==> src/rtl/approx_adder_err_monitor.sv <==
// Two-stage streaming lower-part-OR approximate adder with exact reference, error flagging and statistics.
// Define WORST_CAPTURE_EN to add worst_a/worst_b, the operands of the largest-error sample.
module approx_adder_err_monitor #(
   parameter int WIDTH       = 4,
   parameter int APPROX_BITS = 2,
   parameter int ET          = 3,
   parameter int CNT_W       = 16
) (
   input  logic               clk,
   input  logic               rst,
   input  logic               in_valid,
   output logic               in_ready,
   input  logic [WIDTH-1:0]   in_a,
   input  logic [WIDTH-1:0]   in_b,
   output logic               out_valid,
   input  logic               out_ready,
   output logic [WIDTH:0]     out_sum,
   output logic [WIDTH:0]     out_exact,
   output logic [WIDTH:0]     out_err,
   output logic               out_viol,
   input  logic               clr_stats,
   output logic [CNT_W-1:0]   sample_cnt,
   output logic [CNT_W-1:0]   viol_cnt,
   output logic [WIDTH:0]     max_err
`ifdef WORST_CAPTURE_EN
   ,
   output logic [WIDTH-1:0]   worst_a,
   output logic [WIDTH-1:0]   worst_b
`endif
);

   localparam logic [31:0]      ET_U    = 32'(ET);
   localparam logic [CNT_W-1:0] CNT_MAX = '1;

   logic             advance;
   logic             handshake;
   logic             s1_valid;
   logic [WIDTH-1:0] s1_a;
   logic [WIDTH-1:0] s1_b;
   logic [WIDTH:0]   calc_sum;
   logic [WIDTH:0]   calc_exact;
   logic [WIDTH:0]   calc_err;
   logic             calc_viol;
   logic             carry;

   assign advance   = !out_valid || out_ready;
   assign in_ready  = advance;
   assign handshake = out_valid && out_ready;

   // Low part ORs; the top approximate bit pair generates the carry into the exact upper ripple.
   always_comb begin
      carry    = 1'b0;
      calc_sum = '0;
      for (int i = 0; i < WIDTH; i++) begin
         if (i < APPROX_BITS) begin
            calc_sum[i] = s1_a[i] | s1_b[i];
            if (i == APPROX_BITS - 1)
               carry = s1_a[i] & s1_b[i];
         end else begin
            calc_sum[i] = s1_a[i] ^ s1_b[i] ^ carry;
            carry       = (s1_a[i] & s1_b[i]) | (carry & (s1_a[i] ^ s1_b[i]));
         end
      end
      calc_sum[WIDTH] = carry;
   end

   always_comb begin
      calc_exact = {1'b0, s1_a} + {1'b0, s1_b};
      calc_err   = (calc_exact >= calc_sum) ? (calc_exact - calc_sum) : (calc_sum - calc_exact);
      calc_viol  = 32'(calc_err) > ET_U;
   end

   always_ff @(posedge clk) begin
      if (rst) begin
         s1_valid  <= 1'b0;
         s1_a      <= '0;
         s1_b      <= '0;
         out_valid <= 1'b0;
         out_sum   <= '0;
         out_exact <= '0;
         out_err   <= '0;
         out_viol  <= 1'b0;
      end else if (advance) begin
         s1_valid  <= in_valid;
         s1_a      <= in_a;
         s1_b      <= in_b;
         out_valid <= s1_valid;
         out_sum   <= calc_sum;
         out_exact <= calc_exact;
         out_err   <= calc_err;
         out_viol  <= calc_viol;
      end
   end

   // Clear beats a coincident handshake; counters stick at all-ones.
   always_ff @(posedge clk) begin
      if (rst || clr_stats) begin
         sample_cnt <= '0;
         viol_cnt   <= '0;
         max_err    <= '0;
      end else if (handshake) begin
         if (sample_cnt != CNT_MAX)
            sample_cnt <= sample_cnt + 1'b1;
         if (out_viol && (viol_cnt != CNT_MAX))
            viol_cnt <= viol_cnt + 1'b1;
         if (out_err > max_err)
            max_err <= out_err;
      end
   end

`ifdef WORST_CAPTURE_EN
   logic [WIDTH-1:0] s2_a;
   logic [WIDTH-1:0] s2_b;

   always_ff @(posedge clk) begin
      if (rst) begin
         s2_a <= '0;
         s2_b <= '0;
      end else if (advance) begin
         s2_a <= s1_a;
         s2_b <= s1_b;
      end
   end

   // Strictly greater keeps the earliest operands on ties.
   always_ff @(posedge clk) begin
      if (rst || clr_stats) begin
         worst_a <= '0;
         worst_b <= '0;
      end else if (handshake && (out_err > max_err)) begin
         worst_a <= s2_a;
         worst_b <= s2_b;
      end
   end
`endif

endmodule

==> config.mk <==
export PLATFORM = asap7
export DESIGN_NAME = approx_adder_err_monitor
export DESIGN_NICKNAME = d
export VERILOG_FILES = /design/src/rtl/approx_adder_err_monitor.sv
export SDC_FILE = /design/constraint.sdc
export NUM_CORES = 1
export LEC_CHECK = 0
export BUFFER_PORTS_ARGS = -buffer_cell BUFx4_ASAP7_75t_R
export CAP_MARGIN = 20
export CORE_ASPECT_RATIO = 0.8
export CORE_UTILIZATION = 53
export CORNER = WC
export CTS_CLUSTER_DIAMETER = 30
export DETAILED_ROUTE_END_ITERATION = 6
export GPL_ROUTABILITY_DRIVEN = 0
export GPL_TIMING_DRIVEN = 0
export PLACE_DENSITY = 0.89
export REMOVE_ABC_BUFFERS = 1
export SLEW_MARGIN = 15
export SYNTH_ARGS = -nofsm -noshare
export SYNTH_HDL_FRONTEND = slang
export SYNTH_SLANG_ARGS = --single-unit
export TNS_END_PERCENT = 5
==> constraint.sdc <==
# times in ps, capacitances in fF
create_clock -name clk -period 480 [get_ports clk]
set_input_delay 120 -clock clk [delete_from_list [all_inputs] [get_ports clk]]
set_output_delay 120 -clock clk [all_outputs]
set_load 2 [all_outputs]
* Word level (Yosys, flattened, before mapping)
Cells that the tools add are included.
** Storage, ports and cells
- Flip-flop bits (word level) :: 63
- Input port bits :: 13
- Output and inout port bits :: 55
- Logic and storage cells :: 43
** Cells by class
- Add/subtract/negate cells :: 5
- Order comparisons :: 3
- Eq/ne operators :: 2
- Multiplexer cells :: 1
- Bitwise gates (word level) :: 13
- Reduce and logical (&&, ||, !) cells :: 8
** Operator list (number)
- $add A16 B1 Y16 const B :: 2
- $ne A16 B16 Y1 const B :: 2
- $sub A5 B5 Y5 :: 2
- $reduce_and A2 Y1 :: 3
- $add A4 B4 Y5 :: 1
- $and A1 B1 Y1 :: 5
- $ge A5 B5 Y1 :: 1
- $gt A5 B2 Y1 const B :: 1
- $gt A5 B5 Y1 :: 1
- $mux W5 :: 1
- $or A1 B1 Y1 :: 4
- $xor A1 B1 Y1 :: 4
- $logic_and A1 B1 Y1 :: 2
- $logic_or A1 B1 Y1 :: 2
- $logic_not A1 Y1 :: 1

* Longest topological paths before layout
Gate-level depths: netlist of run 1.
- Word-level depth :: 8
- Depth in mapped cells :: 8
- Mapped depth without buffers :: 7

* Worst setup path before layout of run 1
OpenSTA, ideal clock, no wires.
- Path kind :: reg-to-reg
- Start :: register sample_cnt[10]
- End :: register sample_cnt[15]
- Library setup time :: 30.0 ps
- Data arrival time :: 421.5 ps
- Data required time :: 450.0 ps
- Setup slack :: 28.5 ps
- Cell stages (with the launch flop) :: 6
- Path buffers :: 0
- Period minus slack after synthesis :: 451.5 ps
- Cells stage by stage :: DFFHQNx1 > OR4x2 > OR5x1 > OR4x2 > OR3x1 > AOI21x1
** On the way
- Cells in the longest elaborated chain, start to end :: 2
- Elaborated cells on any way between the ends :: 3
- Those cells by class :: add/sub (1); eq/ne (1); reduce/logical (1)
** RTL lines
- start, declared :: line 22 : output logic [CNT_W-1:0] sample_cnt,
- start signal, assigned :: line 103 : sample_cnt <= sample_cnt + 1'b1;
- branches (longest 2 deep; another with $add A16 B1 Y16)
Several ways; the timed one is not identified.
A chain may end at the register's enable or synchronous reset.

* Worst setup path in the final report of run 1
- Start :: register sample_cnt[0]
- End :: register sample_cnt[15]
The elaborated chain is that of the path after synthesis.

==> out/metrics.yaml, run 1 <==
status:
  run_status: "finished with violations"
  failing_checks: "setup timing"
logic_synthesis:
  ys_warn_count: 1
  yosys.area.top_type: "DFFHQNx1_ASAP7_75t_R"
  syn-instance-count: 264
  postSynthRegisterBits: 40
  synth_top_flop_cell: "DFFHQNx1_ASAP7_75t_R"
  synth_sequential_area_ratio_pct: 36.0
  synth.area.top_cells: "DFFHQNx1_ASAP7_75t_R, BUFx2_ASAP7_75t_R, OA211x2_ASAP7_75t_R"
  postSynthAreaPerCell_um2: 0.123
  synth.lib_cells_used.distinct: 36
  asyncSetResetFlopFracSynth_pct: 0
  mappedNetlistArea_um2: 32.4
  synth_largest_type_area_fraction_pct: 36.0
global_routing:
  grt_use_total_pct: 6.89
  first_global_vias: 2011
  grt_pass1_wl_um: 853
  grt_max_degree: 19
  grt_overflow_total: 0
drt:
  drcViolationCount: 0
  drt-total-wl_um: 516
  drt-initial-drc-count: 39
  wire_per_inst_um: 1.54
  vias_per_cell: 6.22
  first_pass_iters: 3
  drtAntennaViolNets: 0
  number_of_vias_after_detailed_routing: 2090
layout:
  core_occupancy_in_the_finished_layout_pct: 61.5
  layout.nets: 301
  flow.area_growth_from_synthesis_pct: 11.5
  drive_above_1_share_pct: 41.3
  final-instance-count-excl-fill: 336
  register_area_um2: 11.7
  filler_cell_count: 310
  antennaDiodeCount: 0
  multiInputGateArea_um2: 14.3
  finish.instance_area_um2: 36.1
timing:
  maximum_clock_rate_mhz: 2080
  rsz0062_at_grt: "true"
  max-slew-margin-rel_pct: 44.9
  period_minus_slack_ps: 481
  final.setup_skew_ps: 9.28
  hold-worst-slack_ps: 71.3
  finalSetupViolations: 1
  final_hold_viol_count: 0
  final_max_slew_viol_count: 0
  fin_ws_ps: -1.43
  fin_tns_setup_ps: -1.43
  timing_worst_slew_pin_value_ps: 176
  final_min_period_over_clock_period_pct: 100
setup_path:
  critical_path_required_ps: 537
  path_max_fanout: 7
  crit_path_end_kind: "flip-flop"
  critPathLaunchType: "flip-flop"
  arrival_ps: 538
  criticalPathCategory: "reg2reg"
clock_network:
  cts_buffer_depth: 2
  tritoncts_num_sinks: 40
  cts.root.buffer_cell: "BUFx2_ASAP7_75t_R"
  cts.reportedPaths.clkPinSlew_ps: 51
  tritoncts.num_buffers: 5
  cts_htree_levels: 2
  tritoncts_clock_tree: "done"
  clkLatencyLatePin_ps: 78
pwr:
  power.ir.vdd_worst_uv: 1380
  power_density_mw_per_mm2: 4270
  static-leakage-power_nw: 496
  design_power_total_mw: 0.154
placement:
  dp_area_um2: 34.9
  io_buffers: 44
  dpl.cell_count: 324
  worst_slack_after_detailed_placement_ps: -51.5
  detailed_place_hpwl_um: 408
worst_hold_path:
  min_path_type: "in2reg"
floorplanning:
  initial_core_util_pct: 55.2
  boundaryPins: 68
  die_height_um: 8.99
  die_width_um: 10.7
  placementRows: 25
  design.die.area_um2: 96.6
  floorplan.core_area_um2: 58.7
run:
  max_cap_violations: 0
## final timing paths
kind                                    start        endpoint  slack (ps)  cells past startpoint
worst max register to register  sample_cnt[0]  sample_cnt[15]          -1                      5
worst max-delay path            sample_cnt[0]  sample_cnt[15]          -1                      5
worst min-delay path                      rst       out_valid          71                      2
worst min register to register       s1_valid       out_valid          82                      1
## layout by cell type, fill, tap and decap left out, types with 2 or more instances in the layout
master and n:
FAx1_ASAP7_75t_R 2, NAND2x1_ASAP7_75t_R 18, XNOR2x2_ASAP7_75t_R 6, OR4x2_ASAP7_75t_R 3, XOR2x2_ASAP7_75t_R 2, AOI211x1_ASAP7_75t_R 3
AND2x2_ASAP7_75t_R 4, OR3x1_ASAP7_75t_R 8, DFFHQNx2_ASAP7_75t_R 2, AOI21x1_ASAP7_75t_R 5, OA211x2_ASAP7_75t_R 22, BUFx2_ASAP7_75t_R 10
INVx1_ASAP7_75t_R 34, DFFHQNx1_ASAP7_75t_R 38, TIELOx1_ASAP7_75t_R 23, OR2x2_ASAP7_75t_R 6, BUFx6f_ASAP7_75t_R 4, AO21x1_ASAP7_75t_R 2
NOR2x1_ASAP7_75t_R 6, OAI21x1_ASAP7_75t_R 13, BUFx4_ASAP7_75t_R 44, OR4x1_ASAP7_75t_R 2, AND3x1_ASAP7_75t_R 5, NOR3x1_ASAP7_75t_R 3
OA21x2_ASAP7_75t_R 8
## flip-flops by register name, summed over array words and instances (netlist names)
signal      cells
sample_cnt     16
out_exact       5
s1_b            4
out_valid       1
s1_valid        1
max_err         2
out_sum         5
out_err         2
s1_a            4
## where the power goes
group	switching, mW	internal, mW
Combinational	0.0133	0.0154
Sequential	0.00340	0.0816
Clock	0.0234	0.0168
Total	0.0401	0.114
## metal layers
metal	wire length [um]	global-route usage (%)	vias up	part of all wire, %
M6	0	0	0	0
M1	-	-	833	-
M2	200	14.5	1093	39
M4	52	3.66	45	10
M7	0	0	-	0
M5	33	3.35	0	6.4
M3	230	12.4	119	45
## final cells by class
type                       count  area share (%)
clock buffer                   7            1.78
inverter                      36            4.48
multi-input combinational    128            39.7
sequential                    40            32.4
tap                           50            4.04
tie                           23            2.79
timing repair buffer          52            14.9
## timing repair
item                                   in CTS  in global routing
setup buffers                               2                  3
endpoints found under the hold margin       0                  0
pin swaps                                   1                  1
gates resized for setup                     4                  0
setup endpoints to repair                   3                  3
hold buffers                                0                  0
## critical path, cell delays in order, from the launching register on
cell and delay [ps]:
DFFHQNx2_ASAP7_75t_R 130, OR3x1_ASAP7_75t_R 61, OR5x1_ASAP7_75t_R 100, OR4x2_ASAP7_75t_R 92, OR3x1_ASAP7_75t_R 56, AOI21x1_ASAP7_75t_R 20
## cell families (layout without fill, tap and decap cells)
logic type / count (synthesis) / in the layout / synth area share [%]
flip-flops: 40 / 40 / 36.0
AO/OA/AOI/OAI: 56 / 56 / 20.5
adder cells (fa/ha/maj): 3 / 3 / 1.67
XOR/XNOR: 8 / 8 / 3.96
buffers and inverters: 95 / 95 / 19.8
AND/OR/NAND/NOR: 61 / 61 / 17.9
other: 1 / 23 / 0.135
## Yosys cell counts, types with 2 or more instances
cell type,instances
AND2x2_ASAP7_75t_R,4
OR3x1_ASAP7_75t_R,8
OAI21x1_ASAP7_75t_R,13
INVx1_ASAP7_75t_R,35
NAND2x1_ASAP7_75t_R,18
BUFx6f_ASAP7_75t_R,3
OA211x2_ASAP7_75t_R,22
OA21x2_ASAP7_75t_R,8
BUFx2_ASAP7_75t_R,50
XNOR2x2_ASAP7_75t_R,6
AOI21x1_ASAP7_75t_R,5
OR4x2_ASAP7_75t_R,3
BUFx3_ASAP7_75t_R,4
AOI211x1_ASAP7_75t_R,3
DFFHQNx1_ASAP7_75t_R,40
AO21x1_ASAP7_75t_R,2
OR4x1_ASAP7_75t_R,2
AND3x1_ASAP7_75t_R,5
OR2x2_ASAP7_75t_R,6
NOR2x1_ASAP7_75t_R,7
FAx1_ASAP7_75t_R,2
XOR2x2_ASAP7_75t_R,2
NOR3x1_ASAP7_75t_R,3
Note: power is estimated with default switching activity, not from simulation.
==> run 2: changes to the inputs <==
- PLACE_DENSITY: 0.89 -> 0.81
==> run 2 against run 1 <==
  * The flow still finishes with violations (setup timing)
  * Clock-buffer cell count stayed put
  * Worst setup slack got worse by 0.051 ps
  * Sequential power is essentially flat
  * Register-to-register slack barely moved
  * Sequential cell count unchanged
  * Power is 1.2% lower
  * Combinational power is 2% lower
  * Cell count decreased by 0.30%
  * Clock power fell by 3%
  * Clock skew down 0.79 ps
  * Highest routed layer unchanged
==> out/metrics.yaml, run 2 (synthesized netlist as in run 1, its figures left out) <==
status:
  run_status: "finished with violations"
  failing_checks: "setup timing"
setup_path:
  critical_path.endpoint: "sample_cnt[15]"
  crit_path_end_kind: "flip-flop"
  timing.reg2reg.worst_path_depth: 5  # unchanged
  critical_path_required_ps: 538  # about the same
  r2r_setup_slack_ps: -1  # about the same
  timing.critical_path.buf_inv: 0  # unchanged
  regToRegStartpoint: "sample_cnt[10]"
  critPathLaunchType: "flip-flop"
  critical_path.reg2reg.endpoint: "sample_cnt[15]"
  path_max_fanout: 5  # -2
  path_cells: "OR4x2 > OR5x1 > OR4x2 > OR3x1 > AOI21x1"
  critical_path.startpoint: "sample_cnt[10]"
  criticalPathCategory: "reg2reg"
  crit_top_cell: "OR4x2_ASAP7_75t_R"
  crit_path_max_incr_delay_ps: 110  # -20 ps
  cp_slowest_cell: "DFFHQNx1_ASAP7_75t_R"
  arrival_ps: 539  # about the same
  crit_cells: 5  # unchanged
  cp_top_family: "simple AND/OR/NAND/NOR gates"
pwr:
  power.ir.vdd_worst_uv: 1070  # -22%
  power_density_mw_per_mm2: 4240  # -0.79%
  static-leakage-power_nw: 489  # -1.4%
run:
  max_cap_violations: 0  # unchanged
drt:
  number_of_vias_after_detailed_routing: 2085  # -0.24%
  sum_of_m4_wire_segment_lengths_after_detailed_routing_um: 61  # +17%
  first_pass_iters: 4  # +1
  detailroute.wirelength.m3_um: 218  # -5.2%
  wire_per_inst_um: 1.54  # +0.49%
  drtAntennaViolNets: 0  # unchanged
  vias_per_cell: 6.22  # about the same
  drt-initial-drc-count: 56  # +44%
  drt-m2-wl_um: 204  # +2.0%
  drt-total-wl_um: 517  # +0.19%
  drcViolationCount: 0  # unchanged
placement:
  dp_area_um2: 34.8  # -0.25%
  io_buffers: 44  # unchanged
  detailed_place_hpwl_um: 402  # -1.5%
  worst_slack_after_detailed_placement_ps: -22.0  # +29.5 ps
clock_network:
  cts_htree_levels: 2  # unchanged
  ctsHoldBuffers: 0  # unchanged
  cts.root.buffer_cell: "BUFx2_ASAP7_75t_R"
  cts.reportedPaths.clkPinSlew_ps: 56  # +5 ps
  tritoncts_clock_tree: "done"
  tritoncts_num_sinks: 40  # unchanged
  clkLatencyLatePin_ps: 80  # +2 ps
  tritoncts.num_buffers: 5  # unchanged
  cts_buffer_depth: 2  # unchanged
global_routing:
  first_global_vias: 1950  # -3.0%
  grt_max_degree: 19  # unchanged
  grt_use_total_pct: 6.90  # +0.014 points
  grt_pass1_wl_um: 835  # -2.1%
  grt_overflow_total: 0  # unchanged
layout:
  filler_cell_count: 314  # +1.3%
  largest_register: "sample_cnt"
  layout_commonest_cell: "BUFx4_ASAP7_75t_R"
  largest_register_ffs: 16  # unchanged
  flow.area_growth_from_synthesis_pct: 11.0
  biggestRegsByFlops: "sample_cnt x16, out_exact x5, out_sum x5"
  finish.instance_area_um2: 35.9  # -0.44%
  mostFrequentLayoutCells: "BUFx4_ASAP7_75t_R, DFFHQNx1_ASAP7_75t_R, INVx1_ASAP7_75t_R"
  drive_above_1_share_pct: 41.1  # -0.21 points
  antennaDiodeCount: 0  # unchanged
  layout.nets: 300  # -0.33%
timing:
  timing_worst_slew_pin_value_ps: 180  # +3.18 ps
  final_hold_viol_count: 0  # unchanged
  final.setup_skew_ps: 8.49  # -0.792 ps
  final_max_slew_viol_count: 0  # unchanged
  fin_tns_setup_ps: -1.48  # -0.0509 ps
  max-slew-margin-rel_pct: 43.9  # -0.99 points
  hold-worst-slack_ps: 67.1  # -4.23 ps
  maximum_clock_rate_mhz: 2080  # about the same
  finalSetupViolations: 1  # unchanged
  rsz0062_at_grt: "true"
  period_minus_slack_ps: 481  # +0.0509 ps
  fin_ws_ps: -1.48  # -0.0509 ps
  final_min_period_over_clock_period_pct: 100  # about the same
floorplanning:
  die_width_um: 10.7  # unchanged
  initial_core_util_pct: 55.2  # unchanged
  boundaryPins: 68  # unchanged
  die_height_um: 8.99  # unchanged
  floorplan.core_area_um2: 58.7  # unchanged
  design.die.area_um2: 96.6  # unchanged
  placementRows: 25  # unchanged
worst_hold_path:
  min_path_type: "in2reg"
run 2: cell count changes in the layout (fill, tap and decap cells not counted), sizes merged:
cell and change:
BUF -1
run 2: stage by stage:
stage,std cells,power [mW],util [%]
finish,335,0.152,61.2
global route,335,0.157,61.2
CTS,332,0.152,60.7
detailed placement,324,0.117,59.4
global placement,321,0.116,58.8
floorplan,227,0.108,-
run 2: how the worst min path moves through the flow:
stage                            to  cells past startpoint  slack (ps)      from
after global placement    out_valid                      1          81  s1_valid
after CTS                 out_valid                      2          66       rst
final                     out_valid                      2          67       rst
after detailed placement  out_valid                      1          82  s1_valid
after global routing      out_valid                      2          62       rst
after floorplan           out_valid                      1          79  s1_valid
run 2: final cells by class:
cell class,count,area (um^2),share of cell area [%]
inverters,36,1.65,4.58
multi-input cells,128,14.3,39.8
clock buffers,7,0.598,1.66
well taps,50,1.46,4.06
repair buffers,51,5.22,14.5
flip-flops and latches,40,11.7,32.5
tie cells,23,1.01,2.80
run 2: where the power goes:
| part | switching [mW] | leakage (nW) | internal (mW) |
|---|---|---|---|
| Combinational | 0.0131 | 373 | 0.0151 |
| Sequential | 0.00351 | 108 | 0.0816 |
| Clock | 0.0244 | 8.49 | 0.0142 |
run 2: what timing repair did:
action / CTS / global route
setup buffers: 1 / 3
pin swaps: 0 / 2
gates resized for setup: 5 / 1
cloned: 0 / 0
setup endpoints to repair: 3 / 3
run 2: per-layer routing:
metal	track usage, %	share of wire, %	vias up
M1	-	-	831
M2	15.6	39	1083
M3	11.4	42	129
M4	3.49	12	42
M5	3.80	6.2	0
M6	0	0	0
M7	0	0	-
==> run 3: changes to the inputs <==
- CORE_UTILIZATION: 53 -> 47
- PLACE_DENSITY: 0.81 -> 0.76
- clock period: 480 -> 430 ps (I/O delays scaled with it)
==> run 3 against run 2 <==
  * The flow still finishes with violations (setup timing)
  * Worst setup slack lost 9.1 ps
  * Register-to-register slack lost 9 ps
  * Worst hold slack lost 13 ps
  * Clock-buffer cell count grew 1
  * Global-route usage shrank 0.53 points
==> out/metrics.yaml, run 3 (synthesized netlist as in run 1, its figures left out) <==
status:
  run_status: "finished with violations"
  failing_checks: "setup timing"
pwr:
  static-leakage-power_nw: 528  # +8.1%
  power_density_mw_per_mm2: 4860  # +15%
  power.ir.vdd_worst_uv: 1480  # +37%
  design_power_total_mw: 0.183  # +20%
timing:
  timing_worst_slew_pin_value_ps: 177  # -2.94 ps
  fin_tns_setup_ps: -12.0  # -10.5 ps
  final_max_slew_viol_count: 0  # unchanged
  period_minus_slack_ps: 441  # -40.9 ps
  fin_ws_ps: -10.6  # -9.12 ps
  max-slew-margin-rel_pct: 44.8  # +0.92 points
  final_min_period_over_clock_period_pct: 102  # +2.2 points
  finalSetupViolations: 2  # +1
  maximum_clock_rate_mhz: 2270  # +9.3%
  final.setup_skew_ps: 11.0  # +2.55 ps
  final_hold_viol_count: 0  # unchanged
  rsz0062_at_grt: "true"
drt:
  vias_per_cell: 6.12  # -1.7%
  detailroute.wirelength.m3_um: 228  # +4.6%
  drt-m2-wl_um: 212  # +3.9%
  drtAntennaViolNets: 0  # unchanged
  drt-initial-drc-count: 57  # +1.8%
  number_of_vias_after_detailed_routing: 2179  # +4.5%
  wire_per_inst_um: 1.49  # -3.5%
  drcViolationCount: 0  # unchanged
  sum_of_m4_wire_segment_lengths_after_detailed_routing_um: 62  # +1.6%
  first_pass_iters: 4  # unchanged
  drt-total-wl_um: 530  # +2.5%
layout:
  largest_register_ffs: 16  # unchanged
  core_occupancy_in_the_finished_layout_pct: 56.1  # -5.2 points
  finish.instance_area_um2: 37.7  # +5.0%
  layout_commonest_cell: "BUFx4_ASAP7_75t_R"
  filler_cell_count: 369  # +18%
  mostFrequentLayoutCells: "BUFx4_ASAP7_75t_R, DFFHQNx1_ASAP7_75t_R, INVx1_ASAP7_75t_R"
  drive_above_1_share_pct: 44.4  # +3.3 points
  flow.area_growth_from_synthesis_pct: 16.5
  largest_register: "sample_cnt"
  layout.nets: 316  # +5.3%
  antennaDiodeCount: 0  # unchanged
  biggestRegsByFlops: "sample_cnt x16, out_exact x5, out_sum x5"
setup_path:
  arrival_ps: 495  # -44 ps
  crit_path_end_kind: "flip-flop"
  path_max_fanout: 5  # unchanged
  critPathLaunchType: "flip-flop"
  criticalPathCategory: "reg2reg"
  critical_path_required_ps: 484  # -54 ps
floorplanning:
  design.die.area_um2: 106  # +10%
  floorplan.core_area_um2: 67.3  # +15%
  placementRows: 27  # +8.0%
  die_height_um: 9.42  # +4.8%
  die_width_um: 11.3  # +5.0%
  boundaryPins: 68  # unchanged
  initial_core_util_pct: 48.1  # -7.1 points
clock_network:
  ctsHoldBuffers: 0  # unchanged
  cts_buffer_depth: 2  # unchanged
  cts_htree_levels: 2  # unchanged
  tritoncts_clock_tree: "done"
  cts.reportedPaths.clkPinSlew_ps: 59  # +3 ps
  cts.root.buffer_cell: "BUFx2_ASAP7_75t_R"
  tritoncts_num_sinks: 40  # unchanged
  clkLatencyLatePin_ps: 81  # about the same
  tritoncts.num_buffers: 5  # unchanged
placement:
  dp_area_um2: 35.0  # +0.59%
  detailed_place_hpwl_um: 397  # -1.1%
  io_buffers: 44  # unchanged
global_routing:
  first_global_vias: 2077  # +6.5%
  grt_use_total_pct: 6.37  # -0.53 points
  grt_max_degree: 19  # unchanged
  grt_overflow_total: 0  # unchanged
  grt_pass1_wl_um: 892  # +6.8%
run:
  max_cap_violations: 0  # unchanged
worst_hold_path:
  min_path_type: "in2reg"
[run 3: worst paths after layout]
kind	slack (ps)	end	start	cells after the start
setup / recovery	-11	sample_cnt[15]	sample_cnt[11]	5
hold / removal	54	out_sum[0]	rst	2
setup reg to reg	-11	sample_cnt[15]	sample_cnt[11]	5
hold reg to reg	71	out_valid	s1_valid	1
[run 3: report_power, final]
part           internal [mW]  switching [mW]
registers             0.0911         0.00332
logic                 0.0178          0.0156
clock network         0.0278          0.0273
[run 3: what timing repair did]
action / 4_1_cts / 5_1_grt
endpoints found under the setup margin: 18 / 11
setup buffers: 18 / 2
gates resized for setup: 6 / 4
pin swaps: 4 / 5
gates cloned: 0 / 0
[run 3: area by class of cell]
type	instances	area [um^2]	area share (%)
tie cells	23	1.01	2.67
multi-input cells	128	14.3	37.9
flip-flops and latches	40	11.7	31.0
clock buffers	8	0.889	2.36
inverters	36	1.71	4.52
repair buffers	67	6.55	17.3
well taps	54	1.57	4.17
[run 3: critical path: stages, from the launching register on]
cell	delay, ps
DFFHQNx1_ASAP7_75t_R	95
OR4x2_ASAP7_75t_R	72
OR5x1_ASAP7_75t_R	82
OR4x2_ASAP7_75t_R	88
OR3x1_ASAP7_75t_R	57
AOI21x1_ASAP7_75t_R	20
[run 3: metal layers]
metal | share of wire [%] | GRT usage (%)
M7 | 0 | 0
M6 | 0 | 0
M5 | 4.9 | 2.33
M4 | 12 | 3.29
M3 | 43 | 11.1
M2 | 40 | 14.6
[run 3: per-stage QoR]
stage                     setup slack, ps  std cells  hold slack (ps)
after floorplan                     -74.6        227             78.6
after global placement               -253        325             81.2
after detailed placement            -73.6        328             82.6
after CTS                           -7.50        354             53.0
after global routing                -15.7        356             49.6
final                               -10.6        356             54.1
